===== src/rtl/mcycle_issue_ctrl.sv =====
// -----------------------------------------------------------------------------
// mcycle_issue_ctrl
// Issue / writeback controller for the multi-cycle execution units
// (unit 0 = MCycle mul/div, unit 1 = float add/mul by default).
// Each unit runs a small IDLE -> RUN -> DONE -> IDLE FSM, latches the
// destination register of its op and runs a watchdog counter. A pending
// scoreboard with one bit per architectural register stalls Decode on
// RAW/WAW hazards. Finished units are drained one per cycle through a
// lowest-index-first writeback arbiter.
//
// Ports
//   CLK, RESET    clock, synchronous active-high reset
//   IssueValidD   Decode requests a multi-cycle op
//   IssueUnitD    one-hot target unit (lowest set bit wins, zero = no issue)
//   IssueRdD      destination register of the op
//   SrcRegD       {B,A} source registers of the Decode instruction
//   SrcUseD       per-source valid for SrcRegD
//   FlushD        kill the Decode instruction this cycle
//   UnitDone      per-unit one-cycle result-ready pulse
//   Start         one-cycle start pulse per unit
//   StallD        hold Fetch/Decode (combinational)
//   Busy          unit not IDLE
//   WbValid       multi-cycle writeback this cycle
//   WbRd          writeback destination register
//   WbUnit        one-hot source unit of the writeback
//   TimeoutErr    sticky watchdog error
// -----------------------------------------------------------------------------
module mcycle_issue_ctrl #(
    parameter int N_UNITS = 2,
    parameter int REG_W   = 4,
    parameter int MAX_CYC = 40
) (
    input  logic                 CLK,
    input  logic                 RESET,
    input  logic                 IssueValidD,
    input  logic [N_UNITS-1:0]   IssueUnitD,
    input  logic [REG_W-1:0]     IssueRdD,
    input  logic [2*REG_W-1:0]   SrcRegD,
    input  logic [1:0]           SrcUseD,
    input  logic                 FlushD,
    input  logic [N_UNITS-1:0]   UnitDone,
    output logic [N_UNITS-1:0]   Start,
    output logic                 StallD,
    output logic [N_UNITS-1:0]   Busy,
    output logic                 WbValid,
    output logic [REG_W-1:0]     WbRd,
    output logic [N_UNITS-1:0]   WbUnit,
    output logic                 TimeoutErr
);

    localparam int CNT_W  = $clog2(MAX_CYC + 1);
    localparam int N_REGS = 1 << REG_W;

    typedef enum logic [1:0] {
        IDLE = 2'd0,
        RUN  = 2'd1,
        DONE = 2'd2
    } unit_state_e;

    unit_state_e        state      [N_UNITS];
    unit_state_e        state_next [N_UNITS];
    logic [REG_W-1:0]   rd_q       [N_UNITS];
    logic [CNT_W-1:0]   cnt_q      [N_UNITS];
    logic [N_REGS-1:0]  pending_q;
    logic [N_REGS-1:0]  pending_next;

    logic [N_UNITS-1:0] busy;
    logic [N_UNITS-1:0] done_vec;
    logic [N_UNITS-1:0] timeout_vec;
    logic [N_UNITS-1:0] issue_sel;
    logic [N_UNITS-1:0] accept_vec;
    logic [N_UNITS-1:0] wb_sel;
    logic [REG_W-1:0]   wb_rd;
    logic [REG_W-1:0]   src_a;
    logic [REG_W-1:0]   src_b;
    logic               target_busy;
    logic               src_stall;
    logic               accept;

    // Per-unit status decode. A timeout fires in the last permitted RUN
    // cycle unless the unit reports done in that same cycle.
    always_comb begin
        for (int u = 0; u < N_UNITS; u++) begin
            busy[u]        = (state[u] != IDLE);
            done_vec[u]    = (state[u] == DONE);
            timeout_vec[u] = (state[u] == RUN) && !UnitDone[u] &&
                             (cnt_q[u] == CNT_W'(MAX_CYC - 1));
        end
    end

    assign Busy = busy;

    // x & -x isolates the lowest set bit: used for both the issue target
    // and the writeback arbiter.
    assign issue_sel = IssueUnitD & (~IssueUnitD + N_UNITS'(1));
    assign wb_sel    = done_vec   & (~done_vec   + N_UNITS'(1));

    always_comb begin
        wb_rd = '0;
        for (int u = 0; u < N_UNITS; u++) begin
            if (wb_sel[u]) begin
                wb_rd = wb_rd | rd_q[u];
            end
        end
    end

    // Hazard detection uses only the registered scoreboard, so a register
    // being retired this cycle still blocks its readers for this cycle.
    assign src_a       = SrcRegD[REG_W-1:0];
    assign src_b       = SrcRegD[2*REG_W-1:REG_W];
    assign src_stall   = (SrcUseD[0] && pending_q[src_a]) ||
                         (SrcUseD[1] && pending_q[src_b]);
    assign target_busy = |(issue_sel & busy);
    assign StallD      = !FlushD &&
                         (src_stall || (IssueValidD && (target_busy || pending_q[IssueRdD])));
    assign accept      = IssueValidD && (|issue_sel) && !StallD && !FlushD;
    assign accept_vec  = accept ? issue_sel : '0;

    // Unit FSM state register
    always_ff @(posedge CLK) begin
        for (int u = 0; u < N_UNITS; u++) begin
            if (RESET) begin
                state[u] <= IDLE;
            end else begin
                state[u] <= state_next[u];
            end
        end
    end

    // Unit FSM next-state logic; UnitDone outside RUN is ignored
    always_comb begin
        for (int u = 0; u < N_UNITS; u++) begin
            state_next[u] = state[u];
            case (state[u])
                IDLE: if (accept_vec[u]) state_next[u] = RUN;
                RUN: begin
                    if (UnitDone[u]) begin
                        state_next[u] = DONE;
                    end else if (timeout_vec[u]) begin
                        state_next[u] = IDLE;
                    end
                end
                DONE: if (wb_sel[u]) state_next[u] = IDLE;
                default: state_next[u] = IDLE;
            endcase
        end
    end

    // Watchdog counter and destination latch per unit
    always_ff @(posedge CLK) begin
        for (int u = 0; u < N_UNITS; u++) begin
            if (RESET) begin
                cnt_q[u] <= '0;
                rd_q[u]  <= '0;
            end else begin
                if (state[u] == RUN && state_next[u] == RUN) begin
                    cnt_q[u] <= cnt_q[u] + CNT_W'(1);
                end else begin
                    cnt_q[u] <= '0;
                end
                if (accept_vec[u]) begin
                    rd_q[u] <= IssueRdD;
                end
            end
        end
    end

    // Scoreboard update. Set and clear never target the same register,
    // because an issue whose Rd is still pending is stalled.
    always_comb begin
        pending_next = pending_q;
        for (int u = 0; u < N_UNITS; u++) begin
            if (timeout_vec[u]) begin
                pending_next[rd_q[u]] = 1'b0;
            end
        end
        if (|wb_sel) begin
            pending_next[wb_rd] = 1'b0;
        end
        if (accept) begin
            pending_next[IssueRdD] = 1'b1;
        end
    end

    // Registered outputs and scoreboard
    always_ff @(posedge CLK) begin
        if (RESET) begin
            pending_q  <= '0;
            Start      <= '0;
            WbValid    <= 1'b0;
            WbRd       <= '0;
            WbUnit     <= '0;
            TimeoutErr <= 1'b0;
        end else begin
            pending_q  <= pending_next;
            Start      <= accept_vec;
            WbValid    <= |wb_sel;
            WbRd       <= wb_rd;
            WbUnit     <= wb_sel;
            TimeoutErr <= TimeoutErr | (|timeout_vec);
        end
    end

endmodule


===== config.mk =====
export PLATFORM = asap7
export DESIGN_NAME = mcycle_issue_ctrl
export DESIGN_NICKNAME = d
export VERILOG_FILES = /design/src/rtl/mcycle_issue_ctrl.sv
export SDC_FILE = /design/constraint.sdc
export NUM_CORES = 1
export LEC_CHECK = 0
export BUFFER_PORTS_ARGS = -buffer_cell BUFx2_ASAP7_75t_R
export CAP_MARGIN = 0
export CORE_MARGIN = 1.5
export CORE_UTILIZATION = 40
export CORNER = TC
export CTS_BUF_LIST = BUFx4_ASAP7_75t_R BUFx8_ASAP7_75t_R BUFx16f_ASAP7_75t_R
export CTS_CLUSTER_DIAMETER = 30
export DETAILED_ROUTE_END_ITERATION = 10
export PLACE_DENSITY_LB_ADDON = 0.2
export SYNTH_ARGS = -nofsm -noshare
export SYNTH_HDL_FRONTEND = slang
export SYNTH_SLANG_ARGS = --single-unit

===== constraint.sdc =====
# times in ps, capacitances in fF
create_clock -name CLK -period 770 [get_ports CLK]
set_input_delay 77 -clock CLK [delete_from_list [all_inputs] [get_ports CLK]]
set_output_delay 77 -clock CLK [all_outputs]
set_load 1 [all_outputs]

===== asap7_excerpts/config.mk =====
# Some lines of asap7/config.mk
# The design's config.mk overrides what is set with ?=.
export DONT_USE_CELLS          = *x1p*_ASAP7* *xp*_ASAP7*
export DONT_USE_CELLS          += SDF* ICG*
export PLACE_DENSITY ?= 0.60
export MIN_ROUTING_LAYER       ?= M2
export MIN_CLK_ROUTING_LAYER   ?= M4
export MAX_ROUTING_LAYER       ?= M7

===== asap7_excerpts/tech.lef =====
# Some lines of asap7/lef/asap7_tech_1x_201209.lef
LAYER M1
  TYPE ROUTING ;
  DIRECTION VERTICAL ;
  PITCH 0.036 ;
  WIDTH 0.018 ;
END M1
LAYER M2
  TYPE ROUTING ;
  DIRECTION HORIZONTAL ;
  WIDTH 0.018 ;
  PITCH 0.045 0.036 ;
END M2
LAYER M3
  TYPE ROUTING ;
  DIRECTION VERTICAL ;
  PITCH 0.036 ;
  WIDTH 0.018 ;
END M3
LAYER M4
  TYPE ROUTING ;
  DIRECTION HORIZONTAL ;
  PITCH 0.048 ;
  WIDTH 0.024 ;
END M4
LAYER M5
  TYPE ROUTING ;
  DIRECTION VERTICAL ;
  PITCH 0.048 ;
  WIDTH 0.024 ;
END M5
LAYER M6
  TYPE ROUTING ;
  DIRECTION HORIZONTAL ;
  PITCH 0.064 ;
  WIDTH 0.032 ;
END M6
LAYER M7
  TYPE ROUTING ;
  DIRECTION VERTICAL ;
  PITCH 0.064 ;
  WIDTH 0.032 ;
  TYPE ROUTING ;
  DIRECTION VERTICAL ;
END M7
# Some lines of asap7/lef/asap7sc7p5t_28_R_1x_220121a.lef
SITE asap7sc7p5t
  CLASS CORE ;
  SIZE 0.054 BY 0.270 ;
END asap7sc7p5t

===== asap7_excerpts/setRC.tcl =====
# Some lines of asap7/setRC.tcl
# Resistance in kohm and capacitance in fF, per um of wire. Final timing uses extracted values instead.
set_layer_rc -layer M2 -resistance 4.62311E-02 -capacitance 1.84542E-01
set_layer_rc -layer M3 -resistance 3.63251E-02 -capacitance 1.53955E-01
set_layer_rc -layer M4 -resistance 2.03083E-02 -capacitance 1.89434E-01
set_layer_rc -layer M5 -resistance 1.93005E-02 -capacitance 1.71593E-01
set_layer_rc -layer M6 -resistance 1.18619E-02 -capacitance 1.76146E-01
set_layer_rc -layer M7 -resistance 1.25311E-02 -capacitance 1.47030E-01
set_wire_rc -signal -resistance 3.23151E-02 -capacitance 1.73323E-01
set_wire_rc -clock -resistance 5.13971E-02 -capacitance 1.44549E-01

===== asap7_excerpts/cells.lib =====
/* Excerpt of the cell library that the flow read, with its values unchanged. It holds, for a
   selection of cell families, the type with the most instances after synthesis of run 1. It also
   covers part of the worst setup path after layout of run 1. Some of that path's arcs have their
   delay table, in full. Units and nominal conditions, the same in each file, are given once. Other
   cells, attributes and tables are omitted. */
/* asap7/lib/NLDM/asap7sc7p5t_INVBUF_RVT_TT_nldm_220122.lib.gz */
library (asap7sc7p5t_INVBUF_RVT_TT_nldm_211120) {
  delay_model : table_lookup;
  capacitive_load_unit (1,ff);
  leakage_power_unit : "1pW";
  time_unit : "1ps";
  voltage_unit : "1V";
  nom_temperature : 25;
  nom_voltage : 0.7;
  operating_conditions (PVT_0P7V_25C) {
    process : 1;
    temperature : 25;
    voltage : 0.7;
  }
  lu_table_template (delay_template_7x7_x1) {
    variable_1 : input_net_transition;
    variable_2 : total_output_net_capacitance;
  }
  cell (BUFx2_ASAP7_75t_R) {
    area : 0.0729;
    pin (Y) {
      direction : output;
      function : "A";
      timing () {
        related_pin : "A";
        timing_sense : positive_unate;
        timing_type : combinational;
        cell_rise (delay_template_7x7_x1) {
          index_1 ("5, 10, 20, 40, 80, 160, 320");
          index_2 ("1.44, 2.88, 5.76, 11.52, 23.04, 46.08, 92.16");
          values ( \
            "17.1391, 20.4947, 26.5415, 38.1179, 60.9729, 106.576, 197.685", \
            "18.9382, 22.2233, 28.3809, 39.8884, 62.7182, 108.327, 199.436", \
            "22.2077, 25.515, 31.5351, 43.0399, 65.9169, 111.526, 202.637", \
            "27.6291, 31.04, 37.1229, 48.6769, 71.4952, 117.088, 208.215", \
            "34.9755, 38.488, 44.615, 56.2311, 79.1033, 124.755, 215.846", \
            "44.65, 48.4698, 54.6971, 66.3408, 89.2373, 135.164, 226.117", \
            "56.8816, 61.3067, 67.9985, 79.7046, 102.412, 148.057, 239.265" \
          );
        }
      }
    }
    pin (A) {
      direction : input;
      capacitance : 0.534279;
    }
  }
  cell (INVx1_ASAP7_75t_R) {
    area : 0.04374;
    leakage_power () {
      value : 51.1588;
    }
    pin (Y) {
      direction : output;
      function : "!A";
    }
    pin (A) {
      direction : input;
      capacitance : 0.619928;
    }
  }
}
/* asap7/lib/NLDM/asap7sc7p5t_SEQ_RVT_TT_nldm_220123.lib */
library (asap7sc7p5t_SEQ_RVT_TT_nldm_220123) {
  cell (DFFHQNx1_ASAP7_75t_R) {
    area : 0.2916;
    leakage_power () {
      value : 229.737;
    }
    pin (QN) {
      direction : output;
      function : "IQN";
    }
    pin (CLK) {
      direction : input;
      capacitance : 0.474736;
    }
    pin (D) {
      direction : input;
      capacitance : 0.558822;
    }
    ff (IQN,IQNN) {
      clocked_on : "CLK";
      next_state : "!D";
    }
  }
}
/* asap7/lib/NLDM/asap7sc7p5t_SIMPLE_RVT_TT_nldm_211120.lib.gz */
library (asap7sc7p5t_SIMPLE_RVT_TT_nldm_211120) {
  lu_table_template (delay_template_7x7_x1) {
    variable_1 : input_net_transition;
    variable_2 : total_output_net_capacitance;
  }
  cell (AND2x2_ASAP7_75t_R) {
    area : 0.08748;
    leakage_power () {
      value : 149.786;
    }
    pin (Y) {
      direction : output;
      function : "(A * B)";
    }
    pin (A) {
      direction : input;
      capacitance : 0.483326;
    }
    pin (B) {
      direction : input;
      capacitance : 0.526322;
    }
  }
  cell (OR2x2_ASAP7_75t_R) {
    area : 0.08748;
    pin (Y) {
      direction : output;
      function : "(A) + (B)";
      timing () {
        related_pin : "A";
        timing_sense : positive_unate;
        timing_type : combinational;
        cell_fall (delay_template_7x7_x1) {
          index_1 ("5, 10, 20, 40, 80, 160, 320");
          index_2 ("1.44, 2.88, 5.76, 11.52, 23.04, 46.08, 92.16");
          values ( \
            "23.2918, 26.7255, 32.4017, 42.4112, 61.4513, 99.0137, 173.956", \
            "24.6665, 28.09, 33.7801, 43.8243, 62.8844, 100.444, 175.38", \
            "27.2694, 30.695, 36.3814, 46.4346, 65.4767, 103.042, 177.969", \
            "31.9169, 35.3714, 41.1203, 51.1075, 70.1353, 107.706, 182.579", \
            "38.7276, 42.3863, 48.3044, 58.5858, 77.6791, 115.239, 190.132", \
            "48.0485, 51.9842, 58.2556, 68.774, 88.0652, 125.72, 200.74", \
            "60.8858, 65.2665, 72.0401, 82.9915, 102.564, 140.017, 214.952" \
          );
        }
      }
    }
    pin (A) {
      direction : input;
      capacitance : 0.506717;
    }
    pin (B) {
      direction : input;
      capacitance : 0.520764;
    }
  }
}

# Cells and area after synthesis of run 1, for the excerpt's cell types
# synth_cell_usage
cell,n,area_um2
INVx1,53,2.318
DFFHQNx1,50,14.580
AND2x2,41,3.587
BUFx2,20,1.458
OR2x2,8,0.700
types not in the excerpt (27),266,28.518
total,438,51.161

# Slew, load and delay along the final worst setup path of run 1
# Extracted parasitics: loads include the wires, and delays are computed at the effective capacitance, not at the whole load.
# layout_launch
path_kind,input-to-output
input_arrival_ps,77.0
# layout_path_arcs
cell,arc,edges,input_wire_delay_ps,input_slew_ps,load_fF,arc_delay_ps,t_out_ps
BUFx2,A->Y,rise->rise,0.1,0.4,9.63,31.8,108.9
INVx1,A->Y,rise->fall,1.1,48.7,6.19,38.9,149.0
OA211x2,C->Y,fall->fall,0.4,51.4,0.70,51.7,201.1
OA211x2,A1->Y,fall->fall,0.1,13.9,0.83,32.1,233.3
OR4x1,D->Y,fall->fall,0.1,13.5,2.31,46.3,279.7
OR2x2,A->Y,fall->fall,0.1,25.7,3.19,32.5,312.4
AO21x1,A2->Y,fall->fall,0.2,17.5,0.57,22.0,334.6
AND2x2,B->Y,fall->fall,0.0,9.4,0.57,18.6,353.2
BUFx2,A->Y,fall->fall,0.0,7.1,1.20,18.6,371.9
# layout_path_end
t_arrival_ps,372.0
required_time_ps,693.0
setup_slack_ps,321.0

==> results of run 1 <==
registers in the layout, indices dropped and copies added, names as in the netlist:
signal      count
cnt_q          12
TimeoutErr      1
Start           2
state           4
WbRd            4
WbValid         1
pending_q      16
rd_q            8
WbUnit          2
power by group:
group	switching [mW]	total [mW]	internal, mW
combinational	0.0123	0.0199	0.00758
sequential	0.00142	0.0789	0.0774
clock	0.0241	0.0410	0.0169
cell type report:
cell class,instances,area (µm²)
Fill cell,686,70.92
Multi-Input combinational cell,309,31.46
Sequential cell,50,14.58
Timing Repair Buffer,34,2.479
Tap cell,82,2.391
Inverter,53,2.318
Clock buffer,7,0.7144
Clock inverter,1,0.07290
per-layer routing:
metal	track usage [%]	part of all wire, %	vias to the layer above
M6	0	0	0
M5	1.377	1.9	0
M4	1.978	8.0	23
M2	16.70	43	2199
M3	13.20	47	214
M1	-	-	1584
M7	0	0	-
synthesized netlist by cell type (3+ instances only):
cell type | instances | area [µm²]
AND2x2 | 41 | 3.587
OAI22x1 | 3 | 0.4374
AO21x1 | 37 | 3.237
OR2x2 | 8 | 0.6998
BUFx12f | 4 | 1.050
INVx1 | 53 | 2.318
BUFx2 | 20 | 1.458
OA22x2 | 4 | 0.5832
AO22x1 | 3 | 0.3937
AO31x2 | 4 | 0.9331
AND5x1 | 10 | 1.166
OA21x2 | 5 | 0.5103
OR3x1 | 17 | 1.487
NOR2x1 | 29 | 2.537
AO221x1 | 3 | 0.4374
AND3x1 | 19 | 1.662
OA211x2 | 22 | 2.566
OR5x1 | 9 | 1.050
OR4x1 | 18 | 1.837
OAI21x1 | 20 | 2.333
NAND2x1 | 29 | 2.537
DFFHQNx1 | 50 | 14.58
AND4x1 | 16 | 1.633
XNOR2x2 | 3 | 0.4811
cell families (layout without fill, tap and decap cells):
logic type      Yosys count  after routing  share of synthesized area, %
compound gates          106            106                         23.94
simple gates            199            199                         36.31
xor+xnor                  4              4                         1.254
buf+inv                  79             95                         10.00
flops                    50             50                         28.50
through the flow:
step                util [%]  std cells  hold WS (ps)  worst slack [ps]  power [mW]
floorplan                  -        438         59.69             398.0     0.09989
global placement       42.61        528         61.77             327.6      0.1018
detailed placement     42.61        528         63.09             323.1      0.1019
CTS                    43.24        536         35.31             322.6      0.1404
global route           43.24        536         34.29             310.0      0.1438
finish                 43.24        536         36.50             321.0      0.1398
worst min-delay path by stage:
| stage | startpoint | endpoint | slack [ps] | cells past startpoint |
|---|---|---|---|---|
| finish | UnitDone[0] | state[0][1] | 36 | 2 |
| global route | UnitDone[0] | state[0][1] | 34 | 2 |
| CTS | UnitDone[0] | state[0][1] | 35 | 2 |
| detailed placement | state[0][1] | state[0][1] | 63 | 1 |
| global placement | state[0][1] | state[0][1] | 62 | 1 |
| floorplan | state[0][1] | state[0][1] | 60 | 1 |
worst reg2reg max path, stage delays in order, from the launching register on:
cell	delay [ps]
DFFHQNx1	77
NAND2x1	15
OA211x2	39
AO21x1	29
OA21x2	27
OR4x2	59
OR3x2	68
OAI21x1	32
==> results.toml, run 1 <==
[status]
status = "finished clean"

[synthesis]
synth_area_um2 = 51.16
synth_seq_cells = 50
ys.flop_type = "DFFHQNx1"
yosysWarnings = 1
synthArstFlopShare_pct = 0
synthCells = 438
synth_cell_types = 32
syn_nets = 460
synth.yosys.seq_area_share_pct = 28.50
syn_avg_cell_area_um2 = 0.1168

[routing]
wl_per_cell_um = 2.200
wirelength_um = 1179
ant_nets = 0
vias_per_cell = 7.500
wl_m2_um = 511
dr_wl_m4_um = 94
dr.pass1.iters = 4
route.detailed.drc = 0
wl_m3_um = 551
drt_iter0_drc = 131
vias = 4020

[clocking]
htreeDepth = 2
clock_latency_ps = 59
post-cts-setup-buffers = 0
cts_buffers = 5
cts-resized-gates = 0
cts_hold_buffers = 0
clock-sinks = 50
cts_tree = "built"
cts_buffer_depth = 2
clkTransAtPathRegs_ps = 26
cts_root_buffer = "BUFx4"

[global_route]
grt_max_degree = 36
grt_pass1_wl_um = 1859
track_usage_pct = 6.844
grt.overflow.total = 0
grt_pass1_vias = 3649

[setup_path]
endpoint_kind = "primary output"
required_ps = 693
crit_slowest_cell = "OA211x2"
crit_path_start = "IssueRdD[0]"
cp_num_buf_inv = 3
reg2reg_to = "pending_q[0]"
cp-endpoint = "StallD"
cp.arrival_ps = 372
rr_worst_depth = 7
crit_fanout = 14
cp.depth = 9
worstSetupPathType = "in2out"
path_delay_family = "compound AO/OA/AOI/OAI gates"
r2r_setup_slack_ps = 411
r2r-start = "pending_q[2]"
start_kind = "input pin"
crit_chain = "BUFx2 -> INVx1 -> OA211x2 -> OA211x2 -> OR4x1 -> OR2x2 -> AO21x1 -> AND2x2 -> BUFx2"
cpPeakStageDelay_ps = 52

[sta]
max-slew-margin-rel_pct = 48.19
period_minus_slack_ps = 449.0
fin_worst_skew_ps = 3.650
rsz0062_at_grt = "no"
finalMaxSlewViolations = 0
fmax_mhz = 2227
setup_viol = 0
fin_tns_setup_ps = 0
worst_pin_slew_ps = 165.8
hold_viol = 0
fin_crit_sh_pct = 58.31

[layout]
fin_nets = 475
final_cell_mix = "53 x INVx1, 50 x DFFHQNx1, 41 x AND2x2"
diodes = 0
fin_area_um2 = 54.02
area_growth_pct = 5.586
layout_commonest_cell = "INVx1"
drive_above_1_share_pct = 29.30

[place]
port_buffers = 34
gp_congestion = 0.5493
placed_area_um2 = 53.23
hpwl_um = 902

[floorplanning]
rows = 41
dieWidth_um = 14.31
initial_utilization_pct = 40.95
core_um2 = 124.9
num_io_pins = 35
die-area_um2 = 204.7
fp.dieH_um = 14.31

[pwr]
power.density_nw_per_um2 = 2587
leakagePower_nw = 48.99
ir_worst_vdd_mv = 1.090

[min_path]
hold_path_class = "in2reg"

[run]
max-cap-violations = 0
(Power assumes the default switching activity.)
==> run 2, diff against run 1 <==
Clock period 770 ps to 465 ps, I/O delays scaled along.
==> run 2 against run 1 <==
Against the previous run: global-route usage is 0.20 points lower; hold slack got worse by 31 ps; sequential power rose by 66%; cell area about the same; register-to-register slack got worse by 300 ps; critical path depth shrank 1; clock power grew 59%; setup slack got worse by 270 ps; clock skew rose by 0.096 ps; power up 64%; wire length fell by 2.0%; die area is the same; critical endpoint unchanged.
==> results.toml, run 2 (same netlist as run 1, synthesis figures left out) <==
[setup_path]
endpoint_kind = "primary output"
required_ps = 419
cp.arrival_ps = 371
crit_fanout = 8
start_kind = "flop"
worstSetupPathType = "reg2out"

[layout]
area_growth_pct = 5.558
largestRegisters = "pending_q x16, cnt_q x12, rd_q x8"
fin_area_um2 = 54.00
largest_reg_flops = 16
fillerInstances = 668
drive_above_1_share_pct = 29.14
layout_commonest_cell = "INVx1"
largest_register = "pending_q"
diodes = 0
fin_nets = 476
final_cell_mix = "53 x INVx1, 50 x DFFHQNx1, 41 x AND2x2"
fin_util_pct = 43.23

[clocking]
clkTransAtPathRegs_ps = 26
htreeDepth = 2
cts_tree = "built"
cts_buffer_depth = 2
post-cts-setup-buffers = 0
cts_buffers = 5
cts_root_buffer = "BUFx4"
clock_latency_ps = 59
cts-resized-gates = 0
cts_hold_buffers = 0
clock-sinks = 50

[global_route]
grt_pass1_vias = 3598
grt.overflow.total = 0
grt_util_m3_pct = 12.99
use_m2_pct = 15.90
grt_max_degree = 35
track_usage_pct = 6.644
grt_pass1_wl_um = 1806
m4_usage_pct = 1.826
grt-busiest-layer = "M2"

[sta]
finalMaxSlewViolations = 0
period_minus_slack_ps = 417.6
worst_pin_slew_ps = 157.8
setup_viol = 0
fin_worst_skew_ps = 3.747
fin_crit_sh_pct = 89.80
max-slew-margin-rel_pct = 50.69
whs_ps = 5.964
rsz0062_at_grt = "no"
fin_tns_setup_ps = 0
hold_viol = 0
fmax_mhz = 2395

[pwr]
p_total_mw = 0.2289
power.density_nw_per_um2 = 4238
ir_worst_vdd_mv = 1.819
leakagePower_nw = 49.01

[floorplanning]
rows = 41
fp.dieH_um = 14.31
dieWidth_um = 14.31
num_io_pins = 35
die-area_um2 = 204.7
initial_utilization_pct = 40.95
core_um2 = 124.9

[routing]
vias = 3959
drt_iter0_drc = 98
ant_nets = 0
dr.pass1.iters = 4
vias_per_cell = 7.400
route.detailed.drc = 0
wl_per_cell_um = 2.159
wirelength_um = 1155

[status]
status = "finished clean"

[place]
gp_congestion = 0.5293
port_buffers = 34
placed_area_um2 = 53.32
hpwl_um = 896.4

[min_path]
hold_path_class = "in2reg"

[run]
max-cap-violations = 0
run 2: path summary, 6_finish.rpt:
path                 from            to  slack [ps]  cells past startpoint
max          pending_q[2]        StallD          47                      8
min           UnitDone[0]   state[0][1]           6                      2
max reg2reg  pending_q[2]  pending_q[3]         110                      7
min reg2reg   state[0][1]   state[0][1]          63                      1
run 2: worst max-delay path: stages (launching register included):
cell and delay [ps]:
DFFHQNx1 76, NAND2x1 13, OA211x2 39, AO21x1 31, OA21x2 27, OR4x2 60, AO21x1 29, AND2x2 19
BUFx2 19
run 2: per-stage QoR:
stage               instances  worst slack (ps)
CTS                       535             48.83
floorplan                 438             140.6
global route              535             38.92
detailed placement        529             74.17
global placement          529             80.73
finish                    535             47.44
run 2: final cells by class:
class	instances	area [µm²]	area share [%]
multi-input cells	309	31.46	58.26
flip-flops and latches	50	14.58	27.00
repair buffers	35	2.566	4.752
well taps	82	2.391	4.428
inverters	53	2.318	4.293
clock buffers	6	0.6853	1.269
run 2: power breakdown:
group	switching [mW]	leakage [nW]	internal [mW]
Combinational	0.0203	37.2	0.0127
Sequential	0.00226	10.9	0.128
Clock	0.0384	0.836	0.0269
Total	0.0610	49.0	0.168
run 2: per-layer routing:
metal  routed length [µm]  vias up  part of all wire (%)
M2                    509     2158                    44
M6                      0        0                     0
M5                     20        0                   1.7
M7                      0        -                     0
M3                    546      199                    47
M4                     79       18                   6.8
M1                      -     1584                     -
